This run uses the ASAP7 PDK with modified .lib files. The gates' delay, capacitance and power values were changed, so the results differ from those of the original ASAP7. The other PDK files (.lef, .gds, wire RC) are unchanged.

==> src/rtl/atm_session_arbiter.sv <==
`default_nettype none
// =============================================================================
// Module   : atm_session_arbiter
// Brief    : Round-robin sharing of one ATM transaction core among card slots.
// Revision : 1.0
// =============================================================================
module atm_session_arbiter #(
    parameter int N_REQ       = 4,
    parameter int TIMEOUT_CYC = 1000
) (
    input  logic                  CLK,
    input  logic                  RESET,
    input  logic [N_REQ-1:0]      REQ,
    input  logic [N_REQ-1:0]      TIPO_TARJETA_IN,
    input  logic [4*N_REQ-1:0]    DIGITO_IN,
    input  logic [N_REQ-1:0]      DIGITO_STB_IN,
    input  logic [N_REQ-1:0]      TIPO_TRANS_IN,
    input  logic [32*N_REQ-1:0]   MONTO_IN,
    input  logic [N_REQ-1:0]      MONTO_STB_IN,
    output logic                  CORE_RESET_N,
    output logic                  CORE_TARJETA_RECIBIDA,
    output logic                  CORE_TIPO_DE_TARJETA,
    output logic [3:0]            CORE_DIGITO,
    output logic                  CORE_DIGITO_STB,
    output logic                  CORE_TIPO_TRANS,
    output logic [31:0]           CORE_MONTO,
    output logic                  CORE_MONTO_STB,
    input  logic                  CORE_BALANCE_ACTUALIZADO,
    input  logic                  CORE_ENTREGAR_DINERO,
    input  logic                  CORE_FONDOS_INSUFICIENTES,
    input  logic                  CORE_BLOQUEO,
    output logic [N_REQ-1:0]      GNT,
    output logic                  BUSY,
    output logic                  SESSION_TIMEOUT,
    output logic [N_REQ-1:0]      BLOQUEO_SLOT
);

    localparam int c_idx_w = $clog2(N_REQ);
    localparam int c_cnt_w = $clog2(TIMEOUT_CYC);

    localparam logic [c_idx_w:0]   c_n_req    = (c_idx_w+1)'(N_REQ);
    localparam logic [c_idx_w-1:0] c_last_idx = c_idx_w'(N_REQ-1);
    localparam logic [c_cnt_w-1:0] c_to_last  = c_cnt_w'(TIMEOUT_CYC-1);

    localparam logic [1:0] c_st_idle    = 2'd0;
    localparam logic [1:0] c_st_grant   = 2'd1;
    localparam logic [1:0] c_st_session = 2'd2;
    localparam logic [1:0] c_st_release = 2'd3;

    logic [1:0]         r_state;
    logic [1:0]         w_next_state;
    logic [N_REQ-1:0]   r_gnt;
    logic [c_idx_w-1:0] r_gidx;
    logic [c_idx_w-1:0] r_ptr;
    logic [c_cnt_w-1:0] r_cnt;
    logic               r_monto_seen;
    logic [N_REQ-1:0]   r_bloqueo;

    logic [N_REQ-1:0]   w_elig;
    logic [N_REQ-1:0]   w_rot;
    logic [c_idx_w:0]   w_sum;
    logic               w_found;
    logic [c_idx_w-1:0] w_pick_idx;
    logic [N_REQ-1:0]   w_pick_oh;
    logic               w_end;
    logic               w_fin;

    // Search rotated so bit 0 is the pointer slot; map the winner back with a wrap.
    always_comb begin
        w_elig     = REQ & ~r_bloqueo;
        w_rot      = N_REQ'({w_elig, w_elig} >> r_ptr);
        w_found    = 1'b0;
        w_sum      = '0;
        w_pick_oh  = '0;
        for (int i = 0; i < N_REQ; i++) begin
            if (!w_found && w_rot[i]) begin
                w_found = 1'b1;
                w_sum   = {1'b0, r_ptr} + (c_idx_w+1)'(i);
            end
        end
        w_pick_idx = c_idx_w'((w_sum >= c_n_req) ? (w_sum - c_n_req) : w_sum);
        if (w_found) begin
            w_pick_oh[w_pick_idx] = 1'b1;
        end
    end

    always_ff @(posedge CLK or posedge RESET) begin
        if (RESET) begin
            r_state <= c_st_idle;
        end else begin
            r_state <= w_next_state;
        end
    end

    always_comb begin
        w_next_state          = r_state;
        w_end                 = 1'b0;
        w_fin                 = 1'b0;
        CORE_RESET_N          = 1'b0;
        CORE_TARJETA_RECIBIDA = 1'b0;
        CORE_TIPO_DE_TARJETA  = 1'b0;
        CORE_DIGITO           = '0;
        CORE_DIGITO_STB       = 1'b0;
        CORE_TIPO_TRANS       = 1'b0;
        CORE_MONTO            = '0;
        CORE_MONTO_STB        = 1'b0;
        SESSION_TIMEOUT       = 1'b0;
        case (r_state)
            c_st_idle: begin
                if (w_found) begin
                    w_next_state = c_st_grant;
                end
            end
            c_st_grant: begin
                CORE_RESET_N          = 1'b1;
                CORE_TARJETA_RECIBIDA = 1'b1;
                CORE_TIPO_DE_TARJETA  = TIPO_TARJETA_IN[r_gidx];
                w_next_state          = c_st_session;
            end
            c_st_session: begin
                CORE_RESET_N         = 1'b1;
                CORE_TIPO_DE_TARJETA = TIPO_TARJETA_IN[r_gidx];
                CORE_DIGITO          = DIGITO_IN[{r_gidx, 2'b00} +: 4];
                CORE_DIGITO_STB      = DIGITO_STB_IN[r_gidx];
                CORE_TIPO_TRANS      = TIPO_TRANS_IN[r_gidx];
                CORE_MONTO           = MONTO_IN[{r_gidx, 5'b00000} +: 32];
                CORE_MONTO_STB       = MONTO_STB_IN[r_gidx];
                // An early balance update is the other-bank fee, not a completed transaction.
                w_fin = CORE_ENTREGAR_DINERO | CORE_FONDOS_INSUFICIENTES |
                        (CORE_BALANCE_ACTUALIZADO & r_monto_seen);
                SESSION_TIMEOUT = (r_cnt == c_to_last) & ~CORE_BLOQUEO &
                                  REQ[r_gidx] & ~w_fin;
                w_end = CORE_BLOQUEO | ~REQ[r_gidx] | w_fin | SESSION_TIMEOUT;
                if (w_end) begin
                    w_next_state = c_st_release;
                end
            end
            c_st_release: begin
                w_next_state = c_st_idle;
            end
            default: begin
                w_next_state = c_st_idle;
            end
        endcase
    end

    always_ff @(posedge CLK or posedge RESET) begin
        if (RESET) begin
            r_gnt        <= '0;
            r_gidx       <= '0;
            r_ptr        <= '0;
            r_cnt        <= '0;
            r_monto_seen <= 1'b0;
            r_bloqueo    <= '0;
        end else begin
            case (r_state)
                c_st_idle: begin
                    if (w_found) begin
                        r_gnt  <= w_pick_oh;
                        r_gidx <= w_pick_idx;
                    end
                end
                c_st_grant: begin
                    r_cnt <= '0;
                end
                c_st_session: begin
                    if (w_end) begin
                        r_gnt <= '0;
                    end
                    if (CORE_BLOQUEO) begin
                        r_bloqueo[r_gidx] <= 1'b1;
                    end
                    if (CORE_DIGITO_STB || CORE_MONTO_STB) begin
                        r_cnt <= '0;
                    end else begin
                        r_cnt <= r_cnt + 1'b1;
                    end
                    if (CORE_MONTO_STB) begin
                        r_monto_seen <= 1'b1;
                    end
                end
                c_st_release: begin
                    r_monto_seen <= 1'b0;
                    r_ptr        <= (r_gidx == c_last_idx) ? '0 : r_gidx + 1'b1;
                end
                default: begin
                    r_gnt <= '0;
                end
            endcase
        end
    end

    assign GNT          = r_gnt;
    assign BUSY         = (r_state != c_st_idle);
    assign BLOQUEO_SLOT = r_bloqueo;

endmodule
`default_nettype wire

==> config.mk <==
export PLATFORM = asap7
export DESIGN_NAME = atm_session_arbiter
export DESIGN_NICKNAME = d
export VERILOG_FILES = /design/src/rtl/atm_session_arbiter.sv
export SDC_FILE = /design/constraint.sdc
export NUM_CORES = 1
export LEC_CHECK = 0
export ABC_CLOCK_PERIOD_IN_PS = 635
export BUFFER_PORTS_ARGS = -buffer_cell BUFx2_ASAP7_75t_R
export CAP_MARGIN = 20
export CORE_MARGIN = 1
export CORE_UTILIZATION = 50
export CORNER = TC
export DETAILED_ROUTE_END_ITERATION = 8
export HOLD_SLACK_MARGIN = 10.0
export PLACE_DENSITY_LB_ADDON = 0.15
export SETUP_SLACK_MARGIN = 40.0
export SYNTH_ARGS = -nofsm -noshare
export SYNTH_HDL_FRONTEND = slang
export SYNTH_SLANG_ARGS = --single-unit
export TC_NLDM_LIB_FILES = /design/modified/asap7sc7p5t_AO_RVT_TT_nldm_211120.lib /design/modified/asap7sc7p5t_INVBUF_RVT_TT_nldm_220122.lib /design/modified/asap7sc7p5t_OA_RVT_TT_nldm_211120.lib /design/modified/asap7sc7p5t_SIMPLE_RVT_TT_nldm_211120.lib /design/modified/asap7sc7p5t_SEQ_RVT_TT_nldm_220123.lib
==> constraint.sdc <==
# times in ps, capacitances in fF
create_clock -name CLK -period 635 [get_ports CLK]
set_clock_uncertainty 10 [all_clocks]
set_input_delay 95.25 -clock CLK [delete_from_list [all_inputs] [get_ports CLK]]
set_output_delay 95.25 -clock CLK [all_outputs]
set_load 2 [all_outputs]
==> asap7_excerpts/config.mk <==
# From asap7/config.mk (excerpt)
# The design's config.mk overrides what is set with ?=.
export DONT_USE_CELLS          = *x1p*_ASAP7* *xp*_ASAP7*
export DONT_USE_CELLS          += SDF* ICG*
export IO_PLACER_H             ?= M4
export IO_PLACER_V             ?= M5
export MIN_ROUTING_LAYER       ?= M2
export MIN_CLK_ROUTING_LAYER   ?= M4
export MAX_ROUTING_LAYER       ?= M7
==> asap7_excerpts/tech.lef <==
# From asap7/lef/asap7_tech_1x_201209.lef (excerpt)
LAYER M2
  TYPE ROUTING ;
  DIRECTION HORIZONTAL ;
  WIDTH 0.018 ;
  PITCH 0.045 0.036 ;
END M2
LAYER M3
  TYPE ROUTING ;
  DIRECTION VERTICAL ;
  PITCH 0.036 ;
  WIDTH 0.018 ;
END M3
LAYER M4
  TYPE ROUTING ;
  DIRECTION HORIZONTAL ;
  PITCH 0.048 ;
  WIDTH 0.024 ;
END M4
LAYER M5
  TYPE ROUTING ;
  DIRECTION VERTICAL ;
  PITCH 0.048 ;
  WIDTH 0.024 ;
END M5
LAYER M6
  TYPE ROUTING ;
  DIRECTION HORIZONTAL ;
  PITCH 0.064 ;
  WIDTH 0.032 ;
END M6
LAYER M7
  TYPE ROUTING ;
  DIRECTION VERTICAL ;
  PITCH 0.064 ;
  WIDTH 0.032 ;
  TYPE ROUTING ;
  DIRECTION VERTICAL ;
END M7
# From asap7/lef/asap7sc7p5t_28_R_1x_220121a.lef (excerpt)
SITE asap7sc7p5t
  CLASS CORE ;
  SIZE 0.054 BY 0.270 ;
END asap7sc7p5t
==> asap7_excerpts/setRC.tcl <==
# From asap7/setRC.tcl (excerpt)
# kohm/um and fF/um, for estimates until the routed wires are extracted.
set_layer_rc -layer M2 -resistance 4.62311E-02 -capacitance 1.84542E-01
set_layer_rc -layer M3 -resistance 3.63251E-02 -capacitance 1.53955E-01
set_layer_rc -layer M4 -resistance 2.03083E-02 -capacitance 1.89434E-01
set_layer_rc -layer M5 -resistance 1.93005E-02 -capacitance 1.71593E-01
set_layer_rc -layer M6 -resistance 1.18619E-02 -capacitance 1.76146E-01
set_layer_rc -layer M7 -resistance 1.25311E-02 -capacitance 1.47030E-01
set_wire_rc -signal -resistance 3.23151E-02 -capacitance 1.73323E-01
set_wire_rc -clock -resistance 5.13971E-02 -capacitance 1.44549E-01
==> asap7_excerpts/modified/cells.lib <==
/* modified .lib (not the original values) */
/* An excerpt, not the whole library; the values are the modified ones that the flow read. Cells:
   for some kinds of gate, the type with the most total area after synthesis of run 1. It also
   covers part of the worst setup path after synthesis of run 1. Delay tables are given for some
   arcs of that path, cut to the rows and columns near its slews and loads. Of an arc's conditions,
   only those that set its delay on the path are kept. The other tables are samples, cut to their
   first index points. Units and nominal conditions, the same in each file, are given once. Other
   cells, attributes and tables are omitted. */
/* /design/modified/asap7sc7p5t_AO_RVT_TT_nldm_211120.lib (modified) */
library (asap7sc7p5t_AO_RVT_TT_nldm_211120) {
  delay_model : table_lookup;
  capacitive_load_unit (1,ff);
  leakage_power_unit : "1pW";
  time_unit : "1ps";
  voltage_unit : "1V";
  nom_voltage : 0.7;
  lu_table_template (delay_template_7x7_x1) {
    variable_1 : input_net_transition;
    variable_2 : total_output_net_capacitance;
  }
  power_lut_template (power_template_7x7_x1) {
    variable_1 : input_transition_time;
    variable_2 : total_output_net_capacitance;
  }
  cell (AO21x1_ASAP7_75t_R) {
    area : 0.08748;
    leakage_power () {
      value : 106.773;
    }
    pin (Y) {
      direction : output;
      function : "(A1 * A2) + (B)";
      timing () {
        related_pin : "A1";
        timing_sense : positive_unate;
        timing_type : combinational;
        cell_rise (delay_template_7x7_x1) {
          index_1 ("5, 10, 20");
          index_2 ("0.72, 1.44, 2.88");
          values ( \
            "22.8868, 27.3788, 35.5414", \
            "24.4075, 28.8974, 37.0525", \
            "27.201, 31.6956, 39.8673" \
          );
        }
      }
      internal_power () {
        related_pin : "B";
        when : "(!A1 * !A2)";
        rise_power (power_template_7x7_x1) {
          index_1 ("5, 10");
          index_2 ("0.72, 1.44");
          values ( \
            "0.0980398, 0.101972", \
            "0.0940046, 0.0977149" \
          );
        }
      }
    }
    pin (A1) {
      direction : input;
      capacitance : 0.461501;
      rise_capacitance : 0.461501;
      fall_capacitance : 0.454408;
    }
    pin (A2) {
      direction : input;
      capacitance : 0.473117;
      rise_capacitance : 0.473117;
      fall_capacitance : 0.472776;
    }
    pin (B) {
      direction : input;
      capacitance : 0.473712;
      rise_capacitance : 0.468543;
      fall_capacitance : 0.473712;
    }
  }
}
/* /design/modified/asap7sc7p5t_INVBUF_RVT_TT_nldm_220122.lib (modified) */
library (asap7sc7p5t_INVBUF_RVT_TT_nldm_211120) {
  lu_table_template (delay_template_7x7_x1) {
    variable_1 : input_net_transition;
    variable_2 : total_output_net_capacitance;
  }
  cell (BUFx2_ASAP7_75t_R) {
    area : 0.0729;
    leakage_power () {
      value : 140.519;
    }
    pin (Y) {
      direction : output;
      function : "A";
      timing () {
        related_pin : "A";
        timing_sense : positive_unate;
        timing_type : combinational;
        cell_rise (delay_template_7x7_x1) {
          index_1 ("5, 10, 20");
          index_2 ("1.44, 2.88");
          values ( \
            "15.4252, 18.4452", \
            "17.0444, 20.001", \
            "19.9869, 22.9635" \
          );
        }
      }
    }
    pin (A) {
      direction : input;
      capacitance : 0.411395;
      rise_capacitance : 0.411395;
      fall_capacitance : 0.411357;
    }
  }
  cell (INVx1_ASAP7_75t_R) {
    area : 0.04374;
    leakage_power () {
      value : 73.1571;
    }
    pin (Y) {
      direction : output;
      function : "!A";
      timing () {
        related_pin : "A";
        timing_sense : negative_unate;
        timing_type : combinational;
        cell_rise (delay_template_7x7_x1) {
          index_1 ("5, 10, 20");
          index_2 ("0.72, 1.44");
          values ( \
            "6.76901, 9.64443", \
            "8.52537, 11.3836", \
            "11.3613, 14.9632" \
          );
        }
      }
    }
    pin (A) {
      direction : input;
      capacitance : 0.644725;
      rise_capacitance : 0.644725;
      fall_capacitance : 0.644433;
    }
  }
}
/* /design/modified/asap7sc7p5t_OA_RVT_TT_nldm_211120.lib (modified) */
library (asap7sc7p5t_OA_RVT_TT_nldm_211120) {
  lu_table_template (delay_template_7x7_x1) {
    variable_1 : input_net_transition;
    variable_2 : total_output_net_capacitance;
  }
  cell (OA211x2_ASAP7_75t_R) {
    area : 0.11664;
    leakage_power () {
      value : 144.186;
    }
    pin (Y) {
      direction : output;
      function : "(A1 * B * C) + (A2 * B * C)";
      timing () {
        related_pin : "A1";
        timing_sense : positive_unate;
        timing_type : combinational;
        cell_rise (delay_template_7x7_x1) {
          index_1 ("5, 10, 20");
          index_2 ("1.44, 2.88, 5.76");
          values ( \
            "23.4443, 27.1753, 33.4047", \
            "24.7, 28.4357, 34.6576", \
            "27.4582, 31.1804, 37.384" \
          );
        }
      }
    }
    pin (A1) {
      direction : input;
      capacitance : 0.444164;
      rise_capacitance : 0.439642;
      fall_capacitance : 0.444164;
    }
    pin (A2) {
      direction : input;
      capacitance : 0.470386;
      rise_capacitance : 0.470152;
      fall_capacitance : 0.470386;
    }
    pin (B) {
      direction : input;
      capacitance : 0.358369;
      rise_capacitance : 0.358369;
      fall_capacitance : 0.35267;
    }
    pin (C) {
      direction : input;
      capacitance : 0.368053;
      rise_capacitance : 0.368053;
      fall_capacitance : 0.360229;
    }
  }
}
/* /design/modified/asap7sc7p5t_SIMPLE_RVT_TT_nldm_211120.lib (modified) */
library (asap7sc7p5t_SIMPLE_RVT_TT_nldm_211120) {
  lu_table_template (delay_template_7x7_x1) {
    variable_1 : input_net_transition;
    variable_2 : total_output_net_capacitance;
  }
  power_lut_template (power_template_7x7_x1) {
    variable_1 : input_transition_time;
    variable_2 : total_output_net_capacitance;
  }
  cell (AND2x2_ASAP7_75t_R) {
    area : 0.08748;
    leakage_power () {
      value : 119.829;
    }
    pin (Y) {
      direction : output;
      function : "(A * B)";
      timing () {
        related_pin : "B";
        timing_sense : positive_unate;
        timing_type : combinational;
        cell_rise (delay_template_7x7_x1) {
          index_1 ("5, 10");
          index_2 ("1.44, 2.88");
          values ( \
            "22.1016, 26.2197", \
            "23.9879, 28.098" \
          );
        }
      }
      internal_power () {
        related_pin : "B";
        rise_power (power_template_7x7_x1) {
          index_1 ("5, 10, 20");
          index_2 ("1.44, 2.88, 5.76");
          values ( \
            "0.211867, 0.221459, 0.231281", \
            "0.207775, 0.217262, 0.227308", \
            "0.200404, 0.205909, 0.214671" \
          );
        }
      }
    }
    pin (A) {
      direction : input;
      capacitance : 0.41566;
      rise_capacitance : 0.41566;
      fall_capacitance : 0.404289;
    }
    pin (B) {
      direction : input;
      capacitance : 0.452637;
      rise_capacitance : 0.452381;
      fall_capacitance : 0.452637;
    }
  }
  cell (NAND2x1_ASAP7_75t_R) {
    area : 0.08748;
    leakage_power () {
      value : 78.4625;
    }
    pin (Y) {
      direction : output;
      function : "(!A) + (!B)";
      timing () {
        related_pin : "A";
        timing_sense : negative_unate;
        timing_type : combinational;
        cell_rise (delay_template_7x7_x1) {
          index_1 ("5, 10");
          index_2 ("0.72, 1.44");
          values ( \
            "10.6884, 13.7415", \
            "12.4553, 15.6086" \
          );
        }
      }
    }
    pin (A) {
      direction : input;
      capacitance : 0.940674;
      rise_capacitance : 0.940674;
      fall_capacitance : 0.906272;
    }
    pin (B) {
      direction : input;
      capacitance : 0.940814;
      rise_capacitance : 0.939401;
      fall_capacitance : 0.940814;
    }
  }
  cell (NOR2x1_ASAP7_75t_R) {
    area : 0.08748;
    leakage_power () {
      value : 68.1121;
    }
    pin (Y) {
      direction : output;
      function : "(!A * !B)";
      timing () {
        related_pin : "A";
        timing_sense : negative_unate;
        timing_type : combinational;
        cell_rise (delay_template_7x7_x1) {
          index_1 ("5, 10, 20");
          index_2 ("0.72, 1.44");
          values ( \
            "10.5406, 13.727", \
            "12.2483, 15.4599", \
            "14.9596, 18.5332" \
          );
        }
      }
    }
    pin (A) {
      direction : input;
      capacitance : 0.901224;
      rise_capacitance : 0.867369;
      fall_capacitance : 0.901224;
    }
    pin (B) {
      direction : input;
      capacitance : 0.915462;
      rise_capacitance : 0.915462;
      fall_capacitance : 0.913239;
    }
  }
  cell (OR2x2_ASAP7_75t_R) {
    area : 0.08748;
    leakage_power () {
      value : 111.138;
    }
    pin (Y) {
      direction : output;
      function : "(A) + (B)";
    }
    pin (A) {
      direction : input;
      capacitance : 0.405374;
      rise_capacitance : 0.396366;
      fall_capacitance : 0.405374;
    }
    pin (B) {
      direction : input;
      capacitance : 0.416611;
      rise_capacitance : 0.416611;
      fall_capacitance : 0.415647;
    }
  }
  cell (OR3x1_ASAP7_75t_R) {
    area : 0.08748;
    pin (Y) {
      direction : output;
      function : "(A) + (B) + (C)";
      timing () {
        related_pin : "A";
        timing_sense : positive_unate;
        timing_type : combinational;
        cell_fall (delay_template_7x7_x1) {
          index_1 ("20, 40, 80");
          index_2 ("0.72, 1.44, 2.88");
          values ( \
            "39.7389, 44.5455, 52.47", \
            "47.0717, 51.9869, 59.997", \
            "58.017, 63.0491, 71.2857" \
          );
        }
      }
      timing () {
        related_pin : "C";
        timing_sense : positive_unate;
        timing_type : combinational;
        cell_fall (delay_template_7x7_x1) {
          index_1 ("10, 20, 40, 80");
          index_2 ("1.44, 2.88");
          values ( \
            "43.7789, 51.7521", \
            "46.5708, 54.5111", \
            "51.56, 59.5552", \
            "58.8425, 67.1154" \
          );
        }
      }
    }
    pin (A) {
      direction : input;
      capacitance : 0.473207;
      rise_capacitance : 0.473207;
      fall_capacitance : 0.47153;
    }
    pin (B) {
      direction : input;
      capacitance : 0.44245;
      rise_capacitance : 0.433394;
      fall_capacitance : 0.44245;
    }
    pin (C) {
      direction : input;
      capacitance : 0.442678;
      rise_capacitance : 0.432778;
      fall_capacitance : 0.442678;
    }
  }
  cell (TIEHIx1_ASAP7_75t_R) {
    area : 0.04374;
    leakage_power () {
      value : 1.23633;
    }
    pin (H) {
      direction : output;
      function : "1";
    }
  }
  cell (XOR2x2_ASAP7_75t_R) {
    area : 0.16038;
    leakage_power () {
      value : 234.509;
    }
    pin (Y) {
      direction : output;
      function : "(A * !B) + (!A * B)";
      timing () {
        related_pin : "B";
        timing_sense : negative_unate;
        timing_type : combinational;
        when : "A";
        cell_rise (delay_template_7x7_x1) {
          index_1 ("20, 40, 80");
          index_2 ("1.44, 2.88");
          values ( \
            "37.7394, 41.5295", \
            "43.6157, 47.4716", \
            "52.0016, 55.7896" \
          );
        }
      }
    }
    pin (A) {
      direction : input;
      capacitance : 0.837962;
      rise_capacitance : 0.763624;
      fall_capacitance : 0.837962;
    }
    pin (B) {
      direction : input;
      capacitance : 0.884548;
      rise_capacitance : 0.884548;
      fall_capacitance : 0.877547;
    }
  }
}
/* /design/modified/asap7sc7p5t_SEQ_RVT_TT_nldm_220123.lib (modified) */
library (asap7sc7p5t_SEQ_RVT_TT_nldm_220123) {
  lu_table_template (delay_template_7x7) {
    variable_1 : input_net_transition;
    variable_2 : total_output_net_capacitance;
  }
  power_lut_template (passive_power_template_7x1) {
    variable_1 : input_transition_time;
  }
  cell (DFFASRHQNx1_ASAP7_75t_R) {
    area : 0.37908;
    leakage_power () {
      value : 248.157;
    }
    pin (QN) {
      direction : output;
      function : "IQN";
      timing () {
        related_pin : "CLK";
        timing_sense : non_unate;
        timing_type : rising_edge;
        cell_fall (delay_template_7x7) {
          index_1 ("5, 10, 20");
          index_2 ("1.44, 2.88, 5.76");
          values ( \
            "66.8529, 77.2985, 92.7421", \
            "68.8366, 79.2872, 94.7307", \
            "72.6994, 83.1521, 98.5984" \
          );
        }
      }
    }
    pin (CLK) {
      direction : input;
      capacitance : 0.407351;
      rise_capacitance : 0.407351;
      fall_capacitance : 0.405764;
      internal_power () {
        when : "(!D * !RESETN * !SETN * !QN)";
        rise_power (passive_power_template_7x1) {
          index_1 ("5, 10");
          values ( \
            "0.435233, 0.430496" \
          );
        }
      }
    }
    pin (D) {
      direction : input;
      capacitance : 0.494278;
      rise_capacitance : 0.494278;
      fall_capacitance : 0.491704;
    }
    pin (RESETN) {
      direction : input;
      capacitance : 0.651015;
      rise_capacitance : 0.651015;
      fall_capacitance : 0.648845;
    }
    pin (SETN) {
      direction : input;
      capacitance : 0.949916;
      rise_capacitance : 0.947971;
      fall_capacitance : 0.949916;
    }
    ff (IQN,IQNN) {
      clear : "!SETN";
      clocked_on : "CLK";
      next_state : "!D";
      preset : "!RESETN";
    }
  }
}
The following results are with the modified .lib, not the original.
# Yosys cells after proc, flatten, opt, wreduce, memory -nomap -nowiden
# Index checks and enable logic that the tools add are counted.
[totals] register_bits=25 input_bits=170 output_inout_bits=52
[op_classes] addsub=6 magnitude_cmp=5 eq_ne=9 shifts=3 n_mux=44 bitwise=15 reduce_logical=20
[ops] cell="variable part select 128 x 8 -> 32 bit" n=1
[ops] cell="2-to-1 mux 32 bit" n=1
[ops] cell="2-to-1 mux 1 bit" n=20
[ops] cell="one-hot mux 10 bit (2 select lines)" n=1
[ops] cell="variable part select 16 x 5 -> 4 bit" n=1
[ops] cell="2-to-1 mux 4 bit" n=3
[ops] cell="adder 10 x 1 -> 10 bit (second input constant)" n=1
[ops] cell="binary-select mux 1 bit (select 2 bit)" n=5
[ops] cell="== test 10 bit (second input constant)" n=1
[ops] cell="2-to-1 mux 10 bit" n=1
[ops] cell="2-to-1 mux 2 bit" n=5
[ops] cell="2-to-1 mux 3 bit" n=3
[ops] cell="!= test 2 bit (second input constant)" n=4
[ops] cell="one-hot mux 2 bit (4 select lines)" n=1
[ops] cell="one-hot mux 4 bit (2 select lines)" n=1
[ops] cell="AND reduction 2 bit" n=4
[ops] cell="nonzero test 2 bit" n=4
[ops] cell=">> shifter 8 x 2 -> 4 bit" n=1
[ops] cell="adder 2 x 2 -> 3 bit (second input constant)" n=2
[ops] cell="== test 2 bit (second input constant)" n=3
[ops] cell="< comparator 2 x 3 -> 1 bit (second input constant)" n=2
[ops] cell="logical AND 1 bit" n=5
[ops] cell="OR 1 bit" n=5
[ops] cell="AND 1 bit" n=4
[ops] cell="other kinds (17)" n=23

# Logic depth before layout (Yosys ltp)
# Gate-level depths: netlist of run 1.
[depth] depth_word=21 mapped_depth=8 mapped_depth_nobuf=6

# Worst setup path after synthesis of run 1
# No wires, ideal clock.
[synth_timing] path_kind="register -> register" start="register r_cnt[1]" end="register r_cnt[8]" setup_ps=21.8 arrival_ps=351.7 required_time_ps=603.2 slack_ps=251.5 stages_incl_launch_ff=7 synth_period_minus_slack_ps=383.5 path_cell_list="DFFASRHQNx1 -> OR3x1 -> OR3x1 -> OR3x1 -> OR3x1 -> XOR2x2 -> AND2x2"
[synth_between] elab_chain_len=3
[synth_lines] item="from (decl)" line_no="55" text="logic [c_cnt_w-1:0] r_cnt;"
[synth_lines] item="from (signal assigned)" line_no="176" text="r_cnt <= r_cnt + 1'b1;"
[synth_lines] item="adder 10 x 1 -> 10 bit" line_no="176"
[synth_lines] item="2-to-1 mux 10 bit" line_no="173" text="if (CORE_DIGITO_STB || CORE_MONTO_STB) begin"
[synth_lines] item="one-hot mux 10 bit (2 select lines)" line_no="156" text="case (r_state)"
# No other way between the ends.
# A chain may end at the register's enable or synchronous reset.

# Worst setup path after layout of run 1
[layout_timing] start="register r_gidx[0]" end="output CORE_MONTO[15]"
[layout_between] elab_chain_len=2
[layout_lines] item="from (decl)" line_no="53" text="logic [c_idx_w-1:0] r_gidx;"
[layout_lines] item="from (signal assigned)" line_no="160" text="r_gidx <= w_pick_idx;"
[layout_lines] item="variable part select 128 x 8 -> 32 bit" line_no="126" text="CORE_MONTO = MONTO_IN[{r_gidx, 5'b00000} +: 32];"
[layout_lines] item="2-to-1 mux 32 bit" line_no="108" text="case (r_state)"
[layout_lines] item="to (decl)" line_no="26" text="output logic [31:0] CORE_MONTO,"
# No other way between the ends.

# Cells and area after synthesis of run 1, for the excerpt's cell types
[synth_cell_usage] cell="DFFASRHQNx1" n=25 area_um2=9.477
[synth_cell_usage] cell="AO21x1" n=90 area_um2=7.873
[synth_cell_usage] cell="AND2x2" n=88 area_um2=7.698
[synth_cell_usage] cell="BUFx2" n=70 area_um2=5.103
[synth_cell_usage] cell="OA211x2" n=43 area_um2=5.016
[synth_cell_usage] cell="OR2x2" n=42 area_um2=3.674
[synth_cell_usage] cell="NAND2x1" n=19 area_um2=1.662
[synth_cell_usage] cell="INVx1" n=27 area_um2=1.181
[synth_cell_usage] cell="OR3x1" n=8 area_um2=0.700
[synth_cell_usage] cell="NOR2x1" n=6 area_um2=0.525
[synth_cell_usage] cell="XOR2x2" n=2 area_um2=0.321
[synth_cell_usage] cell="TIEHIx1" n=1 area_um2=0.044
[synth_cell_usage] cell="types not in the excerpt (16)" n=38 area_um2=4.578
[synth_cell_usage] cell="total" n=459 area_um2=47.852

# Slew, load and delay along the worst setup path after synthesis of run 1
# No wires, ideal clock.
[synth_launch] path_kind="register -> register" launch_clk_at_ps=0.0
[synth_path_arcs] cell="DFFASRHQNx1" pins="CLK to QN" edges="rise to fall" input_slew_ps=0.0 load_cap_fF=2.59 arc_delay_ps=73.2 t_out_ps=73.2
[synth_path_arcs] cell="OR3x1" pins="A to Y" edges="fall to fall" input_slew_ps=41.4 load_cap_fF=1.76 arc_delay_ps=54.2 t_out_ps=127.4
[synth_path_arcs] cell="OR3x1" pins="C to Y" edges="fall to fall" input_slew_ps=26.1 load_cap_fF=2.54 arc_delay_ps=54.2 t_out_ps=181.5
[synth_path_arcs] cell="OR3x1" pins="C to Y" edges="fall to fall" input_slew_ps=32.6 load_cap_fF=2.26 arc_delay_ps=54.3 t_out_ps=235.8
[synth_path_arcs] cell="OR3x1" pins="C to Y" edges="fall to fall" input_slew_ps=30.3 load_cap_fF=2.65 arc_delay_ps=55.8 t_out_ps=291.6
[synth_path_arcs] cell="XOR2x2" pins="B to Y" edges="fall to rise" input_slew_ps=33.6 load_cap_fF=0.45 arc_delay_ps=39.1 t_out_ps=330.7
[synth_path_arcs] cell="AND2x2" pins="B to Y" edges="rise to rise" input_slew_ps=9.1 load_cap_fF=0.49 arc_delay_ps=20.9 t_out_ps=351.7
[synth_capture] arrival_ps=351.7 required_time_ps=603.2 slack_ps=251.5

The following results are with the modified .lib, not the original.
==> impl_metrics.tcl, run 1 <==
set metrics [dict create \
    outcome "completed" \
    initial_core_util_pct 52.10 \
    r2r_slack_ps 208 \
    final_hold_viol_count 0 \
    ys_warn_count 1 \
    required_ps 530 \
    cts-buffers-inserted 3 \
    leakagePower_nw 48.19 \
    drive_above_1_share_pct 64.69 \
    grt_max_degree 93 \
    synthTopCellsByCount "AO21x1, AND2x2, BUFx2" \
    synth-main-ff-cell "DFFASRHQNx1" \
    vias 4635 \
    holdWs_ps 50.25 \
    overflow 0 \
    cp_top_family "simple AND/OR/NAND/NOR gates" \
    netlist_area_um2 47.85 \
    synth_most_common_cell "AO21x1" \
    synth.avg_cell_area_um2 0.1043 \
    p_per_area_nw_per_um2 9556 \
    max_stage_delay_ps 80 \
    insertion_delay_ps 43 \
    cp-end-kind "output port" \
    synthTopCellsByArea "DFFASRHQNx1, AO21x1, AND2x2" \
    final-setup-viol-count 0 \
    syn_inst 459 \
    p_total_w 0.0005960 \
    grt_pass1_vias 4577 \
    max_freq_ghz 1.975 \
    crit_chain "BUFx3 -> AND2x2 -> AO21x1 -> OR2x2 -> OA211x2 -> BUFx2" \
    die_area_um2 138.8 \
    viasPerCell 6.528 \
    numPortBuffers 221 \
    dpl.hpwl_um 1057 \
    relSlewSlack_pct 24.88 \
    tightestPinTransition_ps 240.4 \
    ir_worst_vdd_mv 3.167 \
    areaGrowthSynthToFinish_pct 30.35 \
    drv_cap 0 \
    clk_pin_slew_worst_paths_ps 34 \
    root_buffer "BUFx2" \
    cp_max_fo 92 \
    async_reset_ff_share_pct 100.0 \
    power_frac_comb_pct 78.4 \
    routedWlPerCell_um 1.863 \
    die_w_um 11.78 \
    track_usage_pct 11.41 \
    grt_pass1_wl_um 2079 \
    clk_path_buf_depth 2 \
    timing.final.crit_period_ps 506.3 \
    ios 222 \
    antenna_left 0 \
    insertedDiodeCount 0 \
    hold_path_class "flop to flop" \
    ys_seq_area_share_pct 19.80 \
    drtIter0Drc 191 \
    power_frac_clock_pct 3.2 \
    maxSlewViolCount 0 \
    dr.pass1.iters 5 \
    ctsHoldBuffers 0 \
    grt_setup_unrepaired "no" \
    critPathBufInv 2 \
    ys_ff_latch 25 \
    cp_slowest_cell "DFFASRHQNx1" \
    seqPwrFrac_pct 18.5 \
    htree_levels 1 \
    fin_setup_tns_ps 0 \
    synth_area_leader_cell "DFFASRHQNx1" \
    synth.distinct_cells 28 \
    drcViolationCount 0 \
    tritoncts "built" \
    nets 811 \
    path_class "flop to output port" \
    wirelength_um 1323 \
    cts_resized 0 \
    cp.arrival_ps 401 \
    synth_top_cell_area_share_pct 19.80 \
    cts_post_setup_buffers_inserted 0 \
    dieHeight_um 11.78 \
    fin_crit_sh_pct 79.72 \
    routabilityCongestion 0.5805 \
    core_area_um2 91.85 \
    rows 35 \
    switching_share_pct 37.72 \
    cts.sinks 25 \
    p_int_w 0.0003712 \
    p_switching_w 0.0002248 \
    startpoint_type "flop" \
]
flip-flops by register name, indices dropped and copies added, names as in the netlist:
register,cells
r_cnt,10
r_state,2
r_gidx,2
r_monto_seen,1
r_ptr,2
GNT,4
BLOQUEO_SLOT,4
routing by layer:
layer  global-route usage [%]  routed length [um]
M2                      22.23                 424
M3                      21.84                 586
M4                      6.899                 206
M5                      5.356                 106
M6                          0                   0
M7                          0                   0
power by group through the flow:
stage | sequential [W] | combinational [W] | clock [W]
finish | 0.000110 | 0.000467 | 0.0000188
global route | 0.000111 | 0.000488 | 0.0000203
CTS | 0.000110 | 0.000467 | 0.0000189
detailed placement | 0.000113 | 0.000466 | 0
global placement | 0.000112 | 0.000461 | 0
floorplan | 0.000106 | 0.000425 | 0
kinds of logic after synthesis:
| kind of cell | after synthesis | share of synthesized area (%) |
|---|---|---|
| other | 1 | 0.09141 |
| flip-flops | 25 | 19.80 |
| buffers and inverters | 99 | 13.62 |
| AO/OA/AOI/OAI | 154 | 32.48 |
| XOR/XNOR | 4 | 1.371 |
| AND/OR/NAND/NOR | 176 | 32.63 |
per-stage QoR:
stage / setup WS, ps / instances / utilization (%) / instance area (um^2)
after floorplan: 251.5 / 483 / - / 48.90
after global placement: 217.9 / 706 / 67.59 / 62.08
after detailed placement: 212.2 / 706 / 67.59 / 62.08
after CTS: 160.3 / 710 / 67.90 / 62.37
after global routing: 122.6 / 710 / 67.90 / 62.37
final: 128.8 / 710 / 67.90 / 62.37
path summary, 6_finish.rpt:
| check | from | end | cells after the start |
|---|---|---|---|
| setup / recovery | r_gidx[0]$_DFFE_PP0P_ | CORE_MONTO[15] | 6 |
| hold / removal | GNT[1]$_DFFE_PP0P_ | GNT[1]$_DFFE_PP0P_ | 1 |
| setup reg to reg | r_state[0]$_DFFE_PP0P_ | r_cnt[8]$_DFFE_PP0P_ | 6 |
| hold reg to reg | GNT[1]$_DFFE_PP0P_ | GNT[1]$_DFFE_PP0P_ | 1 |
| max in group asynchronous | RESET | r_cnt[1]$_DFFE_PP0P_ | 2 |
| min in group asynchronous | RESET | BLOQUEO_SLOT[1]$_DFFE_PP0P_ | 2 |
final cells by class:
| class | instances | area [um^2] |
|---|---|---|
| tie | 25 | 1.094 |
| fill | 533 | 29.48 |
| tap | 70 | 2.041 |
| inverter | 27 | 1.196 |
| sequential | 25 | 9.477 |
| timing repair buffer | 225 | 16.46 |
| clock buffer | 4 | 0.2916 |
| multi-input combinational | 334 | 31.81 |
cells in the final DEF (no fill, tap or decap):
cell type	n
AND3x1	6
AO221x1	2
BUFx2	225
OA211x2	43
OA21x2	6
AO21x1	90
AND2x2	88
NAND3x1	1
OR2x2	42
NOR2x1	6
BUFx3	4
AO22x1	1
TIEHIx1	25
INVx1	26
OAI22x1	4
NOR3x1	1
AOI21x1	3
DFFASRHQNx1	25
XOR2x2	2
OA31x2	1
NAND2x1	19
OAI21x1	4
AND3x2	1
OR3x1	8
XNOR2x2	1
XNOR2x1	1
INVx2	1
OR4x1	4
(Power assumes the default switching activity.)
==> run 2, diff against run 1 <==
- ABC_CLOCK_PERIOD_IN_PS: 635 -> 520
- CORE_UTILIZATION: 50 -> 47
- clock period: 635 -> 520 ps (I/O delays scaled with it)
The following results are with the modified .lib, not the original.
==> impl_metrics.tcl, run 2 (synthesized netlist as in run 1, its figures left out) <==
set metrics [dict create \
    areaGrowthSynthToFinish_pct 30.71 \
    grt_pass1_wl_um 2062 \
    leakagePower_nw 48.29 \
    wirelength_um 1338 \
    dpl_worst_slack_ps 101.2 \
    dpl.hpwl_um 1069 \
    core_area_um2 100.3 \
    root_buffer "BUFx2" \
    place_area_um2 62.26 \
    drv_cap 0 \
    r2r_slack_ps 93 \
    fin_setup_tns_ps 0 \
    outcome "completed" \
    final-setup-viol-count 0 \
    fin_crit_sh_pct 84.30 \
    antenna_left 0 \
    numPortBuffers 221 \
    critPathCapture "CORE_MONTO[14]" \
    holdWs_ps 50.95 \
    fillers 676 \
    clk_path_buf_depth 2 \
    stdcell_area_um2 62.55 \
    rows 37 \
    maxSlewViolCount 0 \
    p_per_area_nw_per_um2 11600 \
    grt_setup_unrepaired "no" \
    drive_above_1_share_pct 64.69 \
    nets 811 \
    viasPerCell 6.318 \
    dr.pass1.iters 2 \
    routabilityCongestion 0.5790 \
    top_register "r_cnt" \
    cp.arrival_ps 350 \
    tritoncts "built" \
    cp-end-kind "output port" \
    ir_worst_vdd_mv 3.159 \
    cts_resized 0 \
    final_cell_mix "BUFx2, AO21x1, AND2x2" \
    tightestPinTransition_ps 187.2 \
    insertion_delay_ps 42 \
    mostFrequentLayoutCell "BUFx2" \
    largest_register_ff_count 10 \
    hold_path_class "flop to flop" \
    final_hold_viol_count 0 \
    cts.sinks 25 \
    cts_post_setup_buffers_inserted 0 \
    track_usage_pct 10.65 \
    relSlewSlack_pct 41.49 \
    htree_levels 1 \
    grt_max_degree 93 \
    startpoint_type "flop" \
    required_ps 432 \
    initial_core_util_pct 47.69 \
    clk_pin_slew_worst_paths_ps 35 \
    cts-buffers-inserted 3 \
    grt_pass1_vias 4412 \
    insertedDiodeCount 0 \
    reg2reg_depth 6 \
    overflow 0 \
    regToRegStartpoint "r_state[0]$_DFFE_PP0P_" \
    vias 4511 \
    path_class "flop to output port" \
    crit_start "r_gidx[0]$_DFFE_PP0P_" \
    routedWlPerCell_um 1.874 \
    ctsHoldBuffers 0 \
    ios 222 \
    die_w_um 12.09 \
    rr_endpoint "r_cnt[8]$_DFFE_PP0P_" \
    setup_ws_ps 81.61 \
    dieHeight_um 12.09 \
    die_area_um2 146.2 \
    drtIter0Drc 123 \
    max_freq_ghz 2.281 \
    timing.final.crit_period_ps 438.4 \
    drcViolationCount 0 \
    cp_max_fo 92 \
]
==> run 2: cell count changes in the layout (fill, tap and decap cells not counted) <==
cell	before	now
BUFx3	4	3
BUFx6f	0	1
==> run 2: layer usage <==
layer	wire length [um]	up-vias	part of all wire (%)	GRT usage, %
M4	192	112	14	6.674
M1	-	1844	-	-
M3	576	350	43	19.55
M5	119	0	8.9	5.757
M6	0	0	0	0
M2	449	2205	34	20.93
M7	0	-	0	0
==> run 2: critical path: stages, from the launching register on <==
cell and delay (ps):
DFFASRHQNx1 83, BUFx6f 39, AND2x2 49, AO21x1 30, OR2x2 32, OA211x2 31, BUFx2 21
==> run 2: how the worst min path moves through the flow <==
stage                             startpoint                  to  slack (ps)  cells after the start
final                     GNT[0]$_DFFE_PP0P_  GNT[0]$_DFFE_PP0P_          51                      1
after global routing      GNT[1]$_DFFE_PP0P_  GNT[1]$_DFFE_PP0P_          53                      1
after floorplan           GNT[3]$_DFFE_PP0P_  GNT[3]$_DFFE_PP0P_          50                      1
after detailed placement  GNT[0]$_DFFE_PP0P_  GNT[0]$_DFFE_PP0P_          53                      1
after CTS                 GNT[0]$_DFFE_PP0P_  GNT[0]$_DFFE_PP0P_          51                      1
after global placement    GNT[0]$_DFFE_PP0P_  GNT[0]$_DFFE_PP0P_          52                      1
==> run 2: per-stage QoR <==
stage	util, %	instances	total power (W)
6_report	62.34	714	0.0007255
5_1_grt	62.34	714	0.0007553
4_1_cts	62.34	714	0.0007278
3_5_place_dp	62.05	710	0.0007063
3_3_place_gp	62.05	710	0.0007011
2_1_floorplan	-	483	0.0006495
==> run 2: final cells by class <==
cell class              instances  area (um^2)  area share, %
repair buffers                225        16.52          26.41
well taps                      74        2.158          3.450
clock buffers                   4       0.2916         0.4662
tie cells                      25        1.094          1.748
inverters                      27        1.196          1.911
multi-input cells             334        31.81          50.86
flip-flops and latches         25        9.477          15.15
==> run 2: power by group <==
group | internal, W | total, W | switching, W
sequential | 0.000117 | 0.000135 | 0.0000179
clock | 0.00000805 | 0.0000231 | 0.0000150
combinational | 0.000325 | 0.000568 | 0.000242
total | 0.000450 | 0.000725 | 0.000275
==> run 3, diff against run 2 <==
- ABC_AREA: not set -> 1
- ABC_CLOCK_PERIOD_IN_PS: 520 -> 370
- CORE_UTILIZATION: 47 -> 41
- clock period: 520 -> 370 ps (I/O delays scaled with it)
The following results are with the modified .lib, not the original.
==> impl_metrics.tcl, run 3 <==
set metrics [dict create \
    dpl.hpwl_um 1247 \
    insertedDiodeCount 0 \
    hold_path_class "input pin to asynchronous set/reset pin" \
    cp_max_fo 5 \
    syn_inst 372 \
    insertion_delay_ps 44 \
    vias 5036 \
    wirelength_um 1766 \
    grt_pass1_vias 4540 \
    root_buffer "BUFx2" \
    cts.sinks 25 \
    rows 38 \
    numPortBuffers 221 \
    dieHeight_um 12.53 \
    synth_compound_area_share_pct 49.29 \
    drcViolationCount 0 \
    synth_area_leader_cell "AO22x1" \
    synth-main-ff-cell "DFFASRHQNx1" \
    clk_path_buf_depth 2 \
    routedWlPerCell_um 2.413 \
    synthTopCellsByArea "AO22x1, DFFASRHQNx1, OAI21x1" \
    synth_top_cell_area_share_pct 21.94 \
    ys_ff_latch 25 \
    grt_setup_unrepaired "yes" \
    viasPerCell 6.880 \
    final-setup-viol-count 0 \
    yosys.area_share.simple_pct 17.86 \
    clk_pin_slew_worst_paths_ps 38 \
    fin_crit_sh_pct 96.93 \
    htree_levels 1 \
    timing.final.crit_period_ps 358.6 \
    routabilityCongestion 0.5492 \
    tritoncts "built" \
    leakagePower_nw 69.62 \
    largest_register_ff_count 10 \
    final-seq-area_um2 9.477 \
    max_freq_ghz 2.788 \
    ios 222 \
    final_hold_viol_count 0 \
    mostFrequentLayoutCell "BUFx2" \
    maxSlewViolCount 0 \
    grt_pass1_wl_um 2470 \
    synthTopCellsByCount "AO22x1, OAI21x1, INVx1" \
    synth_most_common_cell "AO22x1" \
    fillers 527 \
    antenna_left 0 \
    drive_above_1_share_pct 61.89 \
    cts-buffers-inserted 3 \
    p_per_area_nw_per_um2 16450 \
    synth_xor_xnor_area_share_pct 0.3528 \
    drv_cap 0 \
    required_ps 305 \
    fin_setup_tns_ps 0 \
    initial_core_util_pct 42.29 \
    grt_max_degree 40 \
    relSlewSlack_pct 38.20 \
    multiInputGateArea_um2 31.51 \
    ys_warn_count 1 \
    synth.distinct_cells 31 \
    tightestPinTransition_ps 197.7 \
    overflow 0 \
    cp-end-kind "output port" \
    top_register "r_cnt" \
    die_area_um2 157.0 \
    die_w_um 12.53 \
    nets 827 \
    startpoint_type "flop" \
    core_area_um2 107.5 \
    netlist_area_um2 45.46 \
    p_total_w 0.001213 \
    ys_seq_area_share_pct 20.85 \
    dr.pass1.iters 4 \
    cp.arrival_ps 293 \
    ir_worst_vdd_mv 6.328 \
    path_class "flop to output port" \
    track_usage_pct 12.53 \
    outcome "completed" \
    drtIter0Drc 117 \
    synth_comb_area_leader "compound AO/OA/AOI/OAI gates" \
    synth_adder_area_share_pct 0 \
    areaGrowthSynthToFinish_pct 62.25 \
    holdWs_ps 37.79 \
    final_cell_mix "BUFx2, BUFx6f, OAI21x1" \
    synth.avg_cell_area_um2 0.1222 \
    async_reset_ff_share_pct 100.0 \
]
[run 3: kinds of logic (layout without fill, tap and decap cells)]
family          after synthesis  after routing
flops                        25             25
other cells                   1             25
buf+inv                      85            345
simple gates                 72             72
compound gates              188            188
xor+xnor                      1              1
[run 3: worst paths after layout]
| path | startpoint | to | depth (start not counted) | slack, ps |
|---|---|---|---|---|
| min reg2reg | GNT[3]$_DFFE_PP0P_ | GNT[3]$_DFFE_PP0P_ | 3 | 57 |
| min in group CLK | CORE_BLOQUEO | BLOQUEO_SLOT[0]$_DFFE_PP0P_ | 3 | 53 |
| max | r_gidx[1]$_DFFE_PP0P_ | CORE_MONTO[7] | 10 | 11 |
| min | RESET | r_state[0]$_DFFE_PP0P_ | 2 | 38 |
| max in group asynchronous | RESET | r_ptr[1]$_DFFE_PP0P_ | 2 | 279 |
| max reg2reg | r_gidx[1]$_DFFE_PP0P_ | r_cnt[6]$_DFFE_PP0P_ | 11 | 51 |
[run 3: layout make-up]
class / count / share of cell area (%)
multi-input combinational: 261 / 42.72
timing repair buffer: 287 / 35.74
sequential: 25 / 12.85
inverter: 54 / 3.835
tap: 76 / 3.005
tie: 25 / 1.483
clock buffer: 3 / 0.2965
clock inverter: 1 / 0.07907
[run 3: routing by layer]
metal  share of wire, %  track usage (%)  wire length, um
M2                   32            27.40              569
M3                   46            25.35              806
M4                   16            4.974              282
M5                  6.1            3.446              108
M6                    0                0                0
M7                    0                0                0
[run 3: worst max-delay path, cell delays in order (launching register included)]
cell         delay, ps
DFFASRHQNx1         70
BUFx3               20
BUFx6f              14
INVx4                7
NAND2x2             13
INVx2               12
BUFx6f              20
BUFx6f              18
AO22x2              34
OA21x2              22
BUFx6f              15
[run 3: metrics by stage]
step | setup slack [ps] | std cells | cell area (um^2) | utilization [%]
after global placement | 28.63 | 671 | 63.26 | 58.86
after floorplan | 55.19 | 396 | 46.51 | -
after global routing | 2.375 | 732 | 73.76 | 68.62
after detailed placement | 23.37 | 671 | 63.26 | 58.86
final | 11.36 | 732 | 73.76 | 68.62
after CTS | 14.70 | 714 | 69.62 | 64.77
[run 3: timing repair]
action / in CTS / in global routing
setup buffers: 31 / 16
pin swaps: 33 / 41
gates cloned: 8 / 2
resized for setup: 84 / 83
endpoints found under the setup margin: 51 / 43
hold buffers: 0 / 0
[run 3: report_power, final]
part	internal (W)	total (W)	switching [W]
combinational	0.000524	0.000998	0.000474
clock	0.00000931	0.0000328	0.0000235
sequential	0.000164	0.000182	0.0000187
